==> src/rtl/pc_fetch_unit_if.sv <==
// Instruction-memory request/response bundle for the fetch unit.
// Request is a valid/ready handshake; response is a one-cycle strobe.
interface pc_fetch_unit_if #(
  parameter int XLEN = 32
);
  logic            imem_req_valid;
  logic            imem_req_ready;
  logic [XLEN-1:0] imem_addr;
  logic            imem_rsp_valid;
  logic [31:0]     imem_rsp_data;

  modport master (
    output imem_req_valid,
    output imem_addr,
    input  imem_req_ready,
    input  imem_rsp_valid,
    input  imem_rsp_data
  );

  modport slave (
    input  imem_req_valid,
    input  imem_addr,
    output imem_req_ready,
    output imem_rsp_valid,
    output imem_rsp_data
  );
endinterface

==> src/rtl/pc_fetch_unit.sv <==
// Program counter owner and instruction fetcher: next-PC select,
// imem handshake, instruction hold, sticky misalign/timeout faults.
module pc_fetch_unit #(
  parameter int              XLEN     = 32,
  parameter logic [XLEN-1:0] RESET_PC = '0,
  parameter int              MAX_WAIT = 16
) (
  input  logic            clk,
  input  logic            rst_n,
  input  logic [1:0]      pc_sel,
  input  logic [XLEN-1:0] imm,
  input  logic [XLEN-1:0] rs1_data,
  input  logic            advance,
  pc_fetch_unit_if.master imem,
  output logic            inst_valid,
  output logic [31:0]     inst_out,
  output logic [XLEN-1:0] pc_out,
  output logic [XLEN-1:0] pc_plus4,
  output logic            misalign_fault,
  output logic            fetch_timeout
);

  localparam int CW = $clog2(MAX_WAIT + 1);

  typedef enum logic [2:0] {
    IDLE,
    FETCH,
    WAIT,
    HOLD,
    FAULT
  } state_e;

  state_e          state_q, state_d;
  logic [XLEN-1:0] pc_q, pc_d;
  logic [31:0]     inst_q, inst_d;
  logic [CW-1:0]   cnt_q, cnt_d;
  logic [CW-1:0]   cnt_inc;
  logic            mis_q, mis_d;
  logic            to_q, to_d;
  logic [XLEN-1:0] target;
  logic [XLEN-1:0] jalr_sum;

  always_ff @(posedge clk or negedge rst_n) begin
    if (!rst_n) begin
      state_q <= IDLE;
      pc_q    <= RESET_PC;
      inst_q  <= '0;
      cnt_q   <= '0;
      mis_q   <= 1'b0;
      to_q    <= 1'b0;
    end else begin
      state_q <= state_d;
      pc_q    <= pc_d;
      inst_q  <= inst_d;
      cnt_q   <= cnt_d;
      mis_q   <= mis_d;
      to_q    <= to_d;
    end
  end

  assign pc_plus4 = pc_q + XLEN'(4);
  assign jalr_sum = rs1_data + imm;

  // Reserved select 11 falls back to sequential flow.
  always_comb begin
    target = pc_plus4;
    unique case (pc_sel)
      2'b01:   target = pc_q + imm;
      2'b10:   target = {jalr_sum[XLEN-1:1], 1'b0};
      default: target = pc_plus4;
    endcase
  end

  assign cnt_inc = cnt_q + CW'(1);

  always_comb begin
    state_d = state_q;
    pc_d    = pc_q;
    inst_d  = inst_q;
    cnt_d   = cnt_q;
    mis_d   = mis_q;
    to_d    = to_q;
    unique case (state_q)
      IDLE: state_d = FETCH;
      FETCH: begin
        if (imem.imem_req_ready) begin
          state_d = WAIT;
          cnt_d   = '0;
        end
      end
      WAIT: begin
        if (imem.imem_rsp_valid) begin
          inst_d  = imem.imem_rsp_data;
          state_d = HOLD;
        end else if (cnt_inc == CW'(MAX_WAIT)) begin
          cnt_d   = cnt_inc;
          to_d    = 1'b1;
          state_d = FAULT;
        end else begin
          cnt_d = cnt_inc;
        end
      end
      HOLD: begin
        if (advance) begin
          pc_d = target;
          if (target[1:0] == 2'b00) begin
            state_d = FETCH;
          end else begin
            mis_d   = 1'b1;
            state_d = FAULT;
          end
        end
      end
      FAULT: state_d = FAULT;
      default: state_d = IDLE;
    endcase
  end

  assign imem.imem_req_valid = (state_q == FETCH);
  assign imem.imem_addr      = pc_q;
  assign inst_valid          = (state_q == HOLD);
  assign inst_out            = inst_q;
  assign pc_out              = pc_q;
  assign misalign_fault      = mis_q;
  assign fetch_timeout       = to_q;

endmodule

==> src/flat_wrapper.sv <==
// flat-port wrapper written by rule: the top's interface ports become plain ports
module pc_fetch_unit_flat 
#(
  parameter int              XLEN     = 32,
  parameter logic [XLEN-1:0] RESET_PC = '0,
  parameter int              MAX_WAIT = 16
)
  (clk, rst_n, pc_sel, imm, rs1_data, advance, inst_valid, inst_out, pc_out, pc_plus4, misalign_fault, fetch_timeout, imem_imem_req_valid, imem_imem_addr, imem_imem_req_ready, imem_imem_rsp_valid, imem_imem_rsp_data);
  pc_fetch_unit_if #(.XLEN(XLEN)) imem_i ();
  input  logic clk;
  input  logic rst_n;
  input  logic [1:0] pc_sel;
  input  logic [XLEN-1:0] imm;
  input  logic [XLEN-1:0] rs1_data;
  input  logic advance;
  output logic inst_valid;
  output logic [31:0] inst_out;
  output logic [XLEN-1:0] pc_out;
  output logic [XLEN-1:0] pc_plus4;
  output logic misalign_fault;
  output logic fetch_timeout;
  output wire logic [$bits(imem_i.imem_req_valid)-1:0] imem_imem_req_valid;
  output wire logic [$bits(imem_i.imem_addr)-1:0] imem_imem_addr;
  input wire logic [$bits(imem_i.imem_req_ready)-1:0] imem_imem_req_ready;
  input wire logic [$bits(imem_i.imem_rsp_valid)-1:0] imem_imem_rsp_valid;
  input wire logic [$bits(imem_i.imem_rsp_data)-1:0] imem_imem_rsp_data;
  assign imem_imem_req_valid = imem_i.imem_req_valid;
  assign imem_imem_addr = imem_i.imem_addr;
  assign imem_i.imem_req_ready = imem_imem_req_ready;
  assign imem_i.imem_rsp_valid = imem_imem_rsp_valid;
  assign imem_i.imem_rsp_data = imem_imem_rsp_data;
  pc_fetch_unit #(.XLEN(XLEN), .RESET_PC(RESET_PC), .MAX_WAIT(MAX_WAIT)) u_core (.clk(clk), .rst_n(rst_n), .pc_sel(pc_sel), .imm(imm), .rs1_data(rs1_data), .advance(advance), .imem(imem_i), .inst_valid(inst_valid), .inst_out(inst_out), .pc_out(pc_out), .pc_plus4(pc_plus4), .misalign_fault(misalign_fault), .fetch_timeout(fetch_timeout));
endmodule
==> config.mk <==
export PLATFORM = ihp-sg13g2
export DESIGN_NAME = pc_fetch_unit_flat
export DESIGN_NICKNAME = d
export VERILOG_FILES = /design/src/rtl/pc_fetch_unit_if.sv /design/src/rtl/pc_fetch_unit.sv /design/src/flat_wrapper.sv
export SDC_FILE = /design/constraint.sdc
export NUM_CORES = 1
export LEC_CHECK = 0
export BUFFER_PORTS_ARGS = -buffer_cell sg13g2_buf_1
export CAP_MARGIN = 25
export CORE_MARGIN = 30
export CORE_UTILIZATION = 60
export DETAILED_ROUTE_END_ITERATION = 16
export HOLD_SLACK_MARGIN = 0.08
export PLACE_DENSITY = 0.95
export SYNTH_ARGS = -nofsm -noshare
export SYNTH_HDL_FRONTEND = slang
export SYNTH_SLANG_ARGS = --single-unit
==> constraint.sdc <==
create_clock -name clk -period 4.35 [get_ports clk]
set_clock_uncertainty 0.15 [all_clocks]
set_input_delay 1.0875 -clock clk [delete_from_list [all_inputs] [get_ports clk]]
set_output_delay 1.0875 -clock clk [all_outputs]
set_load 0.05 [all_outputs]
==> Word-level counts from Yosys, hierarchy flattened <==
Cells that the tools add are included.
{ "totals": {"regBits": 74, "input_bits": 103, "out_inout_bits": 132} }
{ "classes": {"add_sub_neg": 4, "n_eq_ne": 11, "mux": 10, "bitwise_logic": 2, "n_reduce_logical": 9} }
{ "op_table": {"columns": ["operator", "n"], "rows": [
  ["32-bit adder", 2],
  ["32-bit case mux with 2 select lines", 1],
  ["32-bit by 3-bit adder with 32-bit output (second input constant)", 1],
  ["3-bit 2-to-1 mux", 5],
  ["3-bit case mux with 5 select lines", 1],
  ["3-bit AND reduction", 4],
  ["5-bit 2-to-1 mux", 2],
  ["5-bit case mux with 2 select lines", 1],
  ["3-bit by 2-bit equality test with 1-bit output (second input constant)", 2],
  ["5-bit by 1-bit adder with 5-bit output (second input constant)", 1],
  ["5-bit equality test (second input constant)", 1],
  ["2-bit != test (second input constant)", 2],
  ["2-bit AND reduction", 2],
  ["3-bit by 1-bit equality test with 1-bit output (second input constant)", 1],
  ["3-bit equality test (second input constant)", 1],
  ["3-bit logical NOT", 1],
  ["3-bit by 2-bit != test with 1-bit output (second input constant)", 1],
  ["2-bit by 1-bit equality test with 1-bit output (second input constant)", 1],
  ["2-bit equality test (second input constant)", 1],
  ["2-bit logical NOT", 1],
  ["2-bit by 1-bit != test with 1-bit output (second input constant)", 1],
  ["1-bit NOT", 2],
  ["2-bit nonzero test", 1]
]} }

==> Logic depth before layout (Yosys ltp) <==
Gate-level depths: netlist (run 1).
{ "depth": {"depth_word": 6, "ltp_mapped": 15, "mapped_depth_nobuf": 12} }

==> Worst setup path before layout (run 1) <==
OpenSTA, ideal clock, no wires.
{ "synth_path": {"path_type": "reg2out", "startpoint": "register u_core.pc_q[3] (netlist: u_core.imem.imem_addr[3])", "endpoint": "output pc_plus4[31]", "arrival_time_ps": 2247, "setup_slack_ps": 865, "stages_incl_launch_ff": 13, "path_buffers": 3, "cell_sequence": "dfrbpq_1 > buf_8 > buf_8 > nand3_1 > or4_1 > nor4_2 > and2_1 > buf_4 > and4_1 > and3_1 > nand4_1 > nor2_1 > xnor2_1"} }
{ "synth_via": {"elab_chain_len": 1} }
{ "synth_rtl": {"columns": ["element", "line", "rtl"], "rows": [
  ["from (decl)", "pc_fetch_unit.sv:34", "logic [XLEN-1:0] pc_q, pc_d;"],
  ["from (signal assigned)", "pc_fetch_unit.sv:53", "pc_q <= pc_d;"],
  ["32-bit by 3-bit adder with 32-bit output", "pc_fetch_unit.sv:61", "assign pc_plus4 = pc_q + XLEN'(4);"],
  ["to (decl)", "flat_wrapper.sv:19", "output logic [XLEN-1:0] pc_plus4;"]
]} }
No other way between the ends.

==> Worst setup path in the final report (run 1) <==
{ "layout_path": {"startpoint": "register u_core.pc_q[2] (netlist: u_core.imem.imem_addr[2])", "endpoint": "output pc_plus4[31]"} }
Same word-level chain as after synthesis.

==> impl_metrics.toml, run 1 <==
[synthesis]
synthDominantCellAreaShare_pct = 24.1
ys_types = 37
synth_ff_type = "dfrbpq_1"
ys_warn_count = 1
synth_seq_area_share_pct = 24.1
post-synth-top-count-cell = "nor2_1"
synth_common_cells = "nor2_1 (133), o21ai_1 (124), buf_1 (121)"
avgSynthCellArea_sq_um = 12.4
syn_area_sq_mm = 0.0150
post_synth_main_area_contributors = "dfrbpq_1 (24%), xnor2_1 (7.5%), o21ai_1 (7.5%), nor2_1 (6.4%), buf_1 (5.8%)"
synth-seq-cells = 74
synth_top_cell_by_area = "dfrbpq_1"
synth_cells = 1213
synth_nets = 1316

[job]
maxCapViolCount = 0

[floorplanning]
dieArea_sq_mm = 0.0477
rows = 41
start_util_pct = 61.5
coreArea_sq_mm = 0.0245
io_pins = 235
die_h_um = 218
nWellTaps = 0
die_w_um = 218

[detailed_routing]
wl_per_cell_um = 29.7
vias = 9445
wl_um = 42200
metal2_length_um = 19900
wl_metal3_um = 19700
vias_per_cell = 6.65
route.detailed.drc = 0
drt-initial-drc-count = 835
ant_nets = 0
dr.pass1.iters = 5
dr_wl_metal4_um = 2630

[critical_path]
r2r_cells = 13
crit_chain = "nand3_1 -> or4_1 -> nor4_2 -> and2_1 -> and4_1 -> and3_1 -> nand4_1 -> nor2_1 -> xnor2_1 -> buf_1"
crit_path_start_kind = "flop"
crit_path_max_incr_delay_ps = 300
end_kind = "output pin"
path_max_fanout = 7
critPathRequiredTime_ps = 3110
critPathKind = "flop to output pin"
critPathSlowestCell = "or4_1"
arrival_ps = 2670

[timing]
tns_ps = 0
finalCritPeriodShare_pct = 89.7
setup_violations = 0
hold_viol = 0
max_freq_mhz = 256
rsz0062_at_grt = "false"
tightest_slew_ps = 417
drv_fanout = 1
finalMaxSlewViolations = 0
slew_headroom_pct = 83.4
min_period_ps = 3900
hold_slack_ps = 136

[pwr]
pwr-share-comb_pct = 54.9
power_density_mw_per_mm2 = 302
swShare_pct = 47.4
seq_power_share_pct = 29.4
vdd_drop_max_mv = 4.93
p_int_mw = 2.67
p_leak_nw = 573
switching_power_mw = 2.41
power_frac_clock_pct = 15.7
total_power_mw = 5.08

[grt]
grt_overflow = 0
antenna_found_initial = 0
track_usage_pct = 11.3
grt_pass1_wl_um = 62700
grt_pass1_vias = 8751
grt_max_degree = 17

[clocking]
cts_root_buf = "buf_8"
clkSinkCount = 74
numCtsBuffers = 17
h-tree-depth = 4
clockBufferDepth = 2
path_clk_slew_ps = 30
cts_setup_buffers = 0
cts_tree = "built"
hold_buffers = 0
cts-resized-gates = 0
clk_latency_ps = 300

[finish]
drive_above_1_share_pct = 1.83
area_growth_syn_to_layout_pct = 11.8
final_nets = 1519
diodes = 0
fill_cells = 1238

[status]
status = "complete, but fails checks"
failed_checks = "max-fanout violations"

[placement]
io_buffer_count = 234
post-dp-hpwl_um = 35100
gp_congestion = 0.626

[min_path]
whs_path_depth = 1
hold_path_class = "flop to flop"
## cells in the final DEF (no fill, tap or decap)
master and count:
a21o_1 35, a21o_2 1, a21oi_1 82, a21oi_2 2
a221oi_1 32, a22oi_1 31, and2_1 29, and3_1 9
and4_1 3, and4_2 1, buf_1 338, buf_16 16
buf_8 1, dfrbpq_1 74, inv_1 56, inv_2 1
mux2_1 38, mux2_2 1, nand2_1 101, nand2b_1 18
nand3_1 42, nand3b_1 6, nand4_1 21, nor2_1 133
nor2b_1 10, nor3_1 38, nor4_1 13, nor4_2 1
o21ai_1 124, or2_1 20, or2_2 1, or3_1 12
or4_1 3, or4_2 1, xnor2_1 78, xor2_1 48
## per-stage QoR
step | cell area, sq um | utilization (%) | setup slack (ps) | std cells
global route | 16800 | 68.7 | 280 | 1420
finish | 16800 | 68.7 | 446 | 1420
floorplan | 15000 | - | 865 | 1213
global placement | 16000 | 65.5 | 822 | 1397
detailed placement | 16000 | 65.5 | 774 | 1397
CTS | 16800 | 68.7 | 461 | 1420
## per-layer routing
layer   vias to the layer above  track usage, %  share of wire [%]
Metal1                     4592               -                  -
Metal2                     4360            27.6                 47
Metal3                      491            18.3                 47
Metal4                        2           0.281                6.2
Metal5                        -               0             0.0095
## worst paths after layout
check | start | end | slack [ps]
max | u_core.imem.imem_addr[2]$_DFFE_PN0P_ | pc_plus4[31] | 450
min | u_core.misalign_fault$_DFFE_PN0P_ | u_core.misalign_fault$_DFFE_PN0P_ | 140
max reg2reg | u_core.imem.imem_addr[3]$_DFFE_PN0P_ | u_core.imem.imem_addr[29]$_DFFE_PN0P_ | 1580
min reg2reg | u_core.misalign_fault$_DFFE_PN0P_ | u_core.misalign_fault$_DFFE_PN0P_ | 140
max in group asynchronous | rst_n | u_core.imem.imem_addr[10]$_DFFE_PN0P_ | 2110
min in group asynchronous | rst_n | u_core.cnt_q[3]$_DFFE_PN0P_ | 960
## state kept, by name, summed over array words and instances (netlist names)
signal	flops
u_core.cnt_q	5
u_core.inst_out	32
u_core.fetch_timeout	1
u_core.imem.imem_addr	32
u_core.misalign_fault	1
u_core.state_q	3
## layout make-up
| cell class | instances | area (sq um) | share of cell area [%] |
|---|---|---|---|
| Clock inverter | 6 | 32.7 | 0.194 |
| Inverter | 51 | 279 | 1.66 |
| Timing Repair Buffer | 338 | 2450 | 14.6 |
| Clock buffer | 17 | 749 | 4.45 |
| Sequential cell | 74 | 3630 | 21.5 |
| Multi-Input combinational cell | 934 | 9690 | 57.6 |
## critical path, delay by kind of cell, from the launching register on
family / cells / cell delay (ps)
buf+inv: 1 / 240
flops: 1 / 240
xor+xnor: 1 / 120
simple gates: 8 / 1770
## logic make-up after synthesis
logic type,count (synthesis),synth area share (%)
buf+inv,205,11.6
compound gates,307,21.0
flops,74,24.1
xor+xnor,126,12.2
simple gates,462,26.5
mux,39,4.71
## power groups by stage
stage	Clock (mW)	Combinational [mW]	Sequential, mW
global placement	0	2.69	1.47
floorplan	0	1.76	1.89
finish	0.799	2.79	1.49
global route	0.828	2.97	1.51
detailed placement	0	2.75	1.49
CTS	0.799	2.78	1.49
Power figures use the tool's default switching activity.
==> run 2, diff against run 1 <==
- REMOVE_ABC_BUFFERS: unset -> 1
==> run 2 against run 1 <==
Compared with the run above: clock-buffer cell count did not move; the flow still finishes with violations (max-fanout violations); global-route usage fell by 0.23 points; maximum frequency rose by 1.7%; wire length fell by 2.2%; die area did not move; utilization fell by 0.15 points; worst hold slack barely moved.
==> impl_metrics.toml, run 2 (same netlist as run 1, synthesis figures left out) <==
[status]
status = "complete, but fails checks"
failed_checks = "max-fanout violations"

[timing]
tns_ps = 0
finalMaxSlewViolations = 0
min_period_ps = 3840
slew_headroom_pct = 81.1
worst_slack_ps = 511
finalCritPeriodShare_pct = 88.3
rsz0062_at_grt = "false"
setup_violations = 0
drv_fanout = 1
max_freq_mhz = 260
tightest_slew_ps = 475
hold_viol = 0

[floorplanning]
die_w_um = 218
die_h_um = 218
start_util_pct = 61.5
rows = 41
dieArea_sq_mm = 0.0477
coreArea_sq_mm = 0.0245
io_pins = 235
nWellTaps = 0

[clocking]
clkSinkCount = 74
cts_setup_buffers = 0
clockBufferDepth = 2
cts-resized-gates = 0
cts_root_buf = "buf_8"
clk_latency_ps = 290
h-tree-depth = 4
hold_buffers = 0
numCtsBuffers = 17
path_clk_slew_ps = 30
cts_tree = "built"

[pwr]
power_density_mw_per_mm2 = 301
p_leak_nw = 575
vdd_drop_max_mv = 6.07

[detailed_routing]
drt-initial-drc-count = 657
vias = 9358
ant_nets = 0
wl_per_cell_um = 29.2
wl_um = 41300
route.detailed.drc = 0
vias_per_cell = 6.61
dr.pass1.iters = 5

[critical_path]
crit_path_start_kind = "flop"
rrSetupSlack_ps = 1580
path_max_fanout = 7
end_kind = "output pin"
arrival_ps = 2600
critPathKind = "flop to output pin"
critPathRequiredTime_ps = 3110

[grt]
grt_pass1_vias = 8784
grt_pass1_wl_um = 61800
grt_max_degree = 17
antenna_found_initial = 0
grt_overflow = 0
track_usage_pct = 11.1

[finish]
area_growth_syn_to_layout_pct = 11.6
diodes = 0
final_cell_mix = "buf_1 (333), nor2_1 (133), o21ai_1 (124), nand2_1 (101), a21oi_1 (82)"
final_nets = 1514
fin_cells = 1415
layout_commonest_cell = "buf_1"
drive_above_1_share_pct = 1.84

[placement]
gp_congestion = 0.620
placedCellCount = 1392
post-dp-hpwl_um = 34600
place_ws_ps = 769
io_buffer_count = 234

[min_path]
hold_path_class = "flop to flop"

[job]
maxCapViolCount = 0
-- run 2: cell types whose count changed in the layout (fill, tap and decap cells not counted), sizes merged --
cell	delta
buf	-5
-- run 2: path summary, 6_finish.rpt --
| check | start | endpoint | depth (start not counted) |
|---|---|---|---|
| worst max-delay path | u_core.imem.imem_addr[5]$_DFFE_PN0P_ | pc_plus4[31] | 10 |
| min in group asynchronous | rst_n | u_core.cnt_q[2]$_DFFE_PN0P_ | 2 |
| worst min register to register | u_core.misalign_fault$_DFFE_PN0P_ | u_core.misalign_fault$_DFFE_PN0P_ | 1 |
| max in group asynchronous | rst_n | u_core.imem.imem_addr[19]$_DFFE_PN0P_ | 5 |
| worst min-delay path | u_core.misalign_fault$_DFFE_PN0P_ | u_core.misalign_fault$_DFFE_PN0P_ | 1 |
| worst max register to register | u_core.imem.imem_addr[3]$_DFFE_PN0P_ | u_core.imem.imem_addr[26]$_DFFE_PN0P_ | 13 |
-- run 2: worst max-delay path, stage by stage, from the launching register on --
cell	delay (ps)
dfrbpq_1	250
nand3_1	180
or4_1	300
nor4_2	280
and2_1	240
and4_1	240
and3_1	180
nand4_1	180
nor2_1	100
xnor2_1	110
buf_1	250
-- run 2: routing by layer --
metal / track usage, % / wire, um / vias up
Metal3: 18.0 / 19300 / 474
Metal1: - / - / 4581
Metal2: 26.8 / 19300 / 4295
Metal5: 0 / 59 / -
Metal4: 0.445 / 2630 / 8
-- run 2: metrics by stage --
| step | hold WS, ps | instance area (sq um) | util (%) | power [mW] |
|---|---|---|---|---|
| global placement | 122 | 16000 | 65.4 | 4.16 |
| floorplan | 122 | 13600 | - | 3.45 |
| detailed placement | 128 | 16000 | 65.4 | 4.23 |
| CTS | 143 | 16800 | 68.6 | 5.04 |
| global route | 149 | 16800 | 68.6 | 5.29 |
| finish | 136 | 16800 | 68.6 | 5.05 |
-- run 2: power by group --
group / total (mW) / switching [mW] / internal [mW]
sequential: 1.49 / 0.154 / 1.33
clock: 0.801 / 0.247 / 0.554
combinational: 2.76 / 1.99 / 0.777
-- run 2: final cells by class --
type	instances	area, sq um
multi-input cells	934	9690
fillers	1250	7690
flip-flops and latches	74	3630
repair buffers	333	2420
clock buffers	17	749
inverters	51	279
clock inverters	6	32.7
==> run 3, diff against run 2 <==
==> constraint.sdc (replaced) <==
create_clock -name clk -period 4.35 [get_ports clk]
set_clock_uncertainty 0.15 [all_clocks]
set_input_delay 0.6525 -clock clk [delete_from_list [all_inputs] [get_ports clk]]
set_output_delay 0.6525 -clock clk [all_outputs]
set_load 0.05 [all_outputs]
==> run 3 against run 2 <==
Compared with the run above: the run still ends with max-fanout violations unresolved; total power about the same; largest power group unchanged; critical path depth unchanged; combinational power about the same; largest cell class unchanged; sequential share of layout area unchanged; flip-flop and latch count unchanged; register-to-register slack worse by 90 ps; via count up 0.49%; clock-buffer cell count unchanged.
==> impl_metrics.toml, run 3 (same netlist as run 1, synthesis figures left out) <==
[timing]
slew_headroom_pct = 77.9
max_freq_mhz = 296
rsz0062_at_grt = "false"
setup_violations = 0
finalCritPeriodShare_pct = 77.8
tightest_slew_ps = 555
min_period_ps = 3380
finalMaxSlewViolations = 0
hold_viol = 0
drv_fanout = 1
tns_ps = 0

[clocking]
clkSinkCount = 74
hold_buffers = 0
cts-resized-gates = 0
clk_latency_ps = 300
path_clk_slew_ps = 30
numCtsBuffers = 17
h-tree-depth = 4
clockBufferDepth = 2
cts_tree = "built"
cts_setup_buffers = 0
cts_root_buf = "buf_8"

[critical_path]
critPathKind = "flop to output pin"
critPathRequiredTime_ps = 3550
arrival_ps = 2580
end_kind = "output pin"
crit_path_start_kind = "flop"
path_max_fanout = 7

[pwr]
power_density_mw_per_mm2 = 301
p_leak_nw = 569
vdd_drop_max_mv = 4.25

[status]
status = "complete, but fails checks"
failed_checks = "max-fanout violations"

[floorplanning]
die_h_um = 218
dieArea_sq_mm = 0.0477
io_pins = 235
die_w_um = 218
coreArea_sq_mm = 0.0245
nWellTaps = 0
start_util_pct = 61.5
rows = 41

[finish]
layout_commonest_cell = "buf_1"
fin_cells = 1415
final_nets = 1514
area_growth_syn_to_layout_pct = 11.6
final_cell_mix = "buf_1 (333), nor2_1 (133), o21ai_1 (124), nand2_1 (101), a21oi_1 (82)"
drive_above_1_share_pct = 1.84
fill_cells = 1271
diodes = 0

[detailed_routing]
wl_um = 41500
dr.pass1.iters = 4
route.detailed.drc = 0
dr_wl_metal4_um = 2540
vias = 9404
top_layer_used = "Metal5"
wl_metal3_um = 19300
vias_per_cell = 6.65
ant_nets = 0
drt-initial-drc-count = 659
wl_per_cell_um = 29.3
metal2_length_um = 19600

[grt]
grt_pass1_wl_um = 62100
track_usage_pct = 11.2
grt_pass1_vias = 8682
antenna_found_initial = 0
grt_max_degree = 17
grt_overflow = 0

[placement]
io_buffer_count = 234
gp_congestion = 0.620
post-dp-hpwl_um = 34600
placedCellCount = 1392

[min_path]
hold_path_class = "flop to flop"

[job]
maxCapViolCount = 0
run 3: path summary, 6_finish.rpt:
kind                                                 startpoint                               endpoint  slack (ps)  depth (start not counted)
hold / removal                u_core.misalign_fault$_DFFE_PN0P_      u_core.misalign_fault$_DFFE_PN0P_         140                          1
setup / recovery           u_core.imem.imem_addr[5]$_DFFE_PN0P_                           pc_plus4[31]         970                         10
setup reg to reg           u_core.imem.imem_addr[3]$_DFFE_PN0P_  u_core.imem.imem_addr[25]$_DFFE_PN0P_        1490                         13
max in group asynchronous                                 rst_n  u_core.imem.imem_addr[19]$_DFFE_PN0P_        2810                          4
min in group asynchronous                                 rst_n        u_core.inst_out[26]$_DFFE_PN0P_         430                          1
hold reg to reg               u_core.misalign_fault$_DFFE_PN0P_      u_core.misalign_fault$_DFFE_PN0P_         140                          1
run 3: where the power goes:
part,switching (mW),internal (mW)
combinational,1.98,0.777
clock,0.243,0.554
sequential,0.165,1.33
run 3: critical path, stage by stage, from the launching register on:
cell and delay (ps):
dfrbpq_1 240, nand3_1 180, or4_1 290, nor4_2 290
and2_1 230, and4_1 240, and3_1 180, nand4_1 180
nor2_1 100, xnor2_1 120, buf_1 240
run 3: metrics by stage:
stage	cell area (sq um)	setup WS [ps]	total power [mW]	hold WS, ps	utilization, %
after floorplan	13600	1150	3.45	122	-
after global placement	16000	1330	4.16	126	65.4
after detailed placement	16000	1210	4.23	133	65.4
after CTS	16800	985	5.05	140	68.6
after global routing	16800	803	5.30	154	68.6
final	16800	967	5.06	135	68.6
run 3: area by class of cell:
| type | instances | area (sq um) | area share, % |
|---|---|---|---|
| Clock buffer | 17 | 749 | 4.46 |
| Timing Repair Buffer | 333 | 2420 | 14.4 |
| Inverter | 51 | 279 | 1.66 |
| Multi-Input combinational cell | 934 | 9690 | 57.7 |
| Sequential cell | 74 | 3630 | 21.6 |
| Clock inverter | 6 | 32.7 | 0.195 |
run 3: routing by layer:
metal   vias up  track usage [%]
Metal1     4582                -
Metal2     4357             26.9
Metal3      461             18.3
Metal4        4            0.390
Metal5        -                0
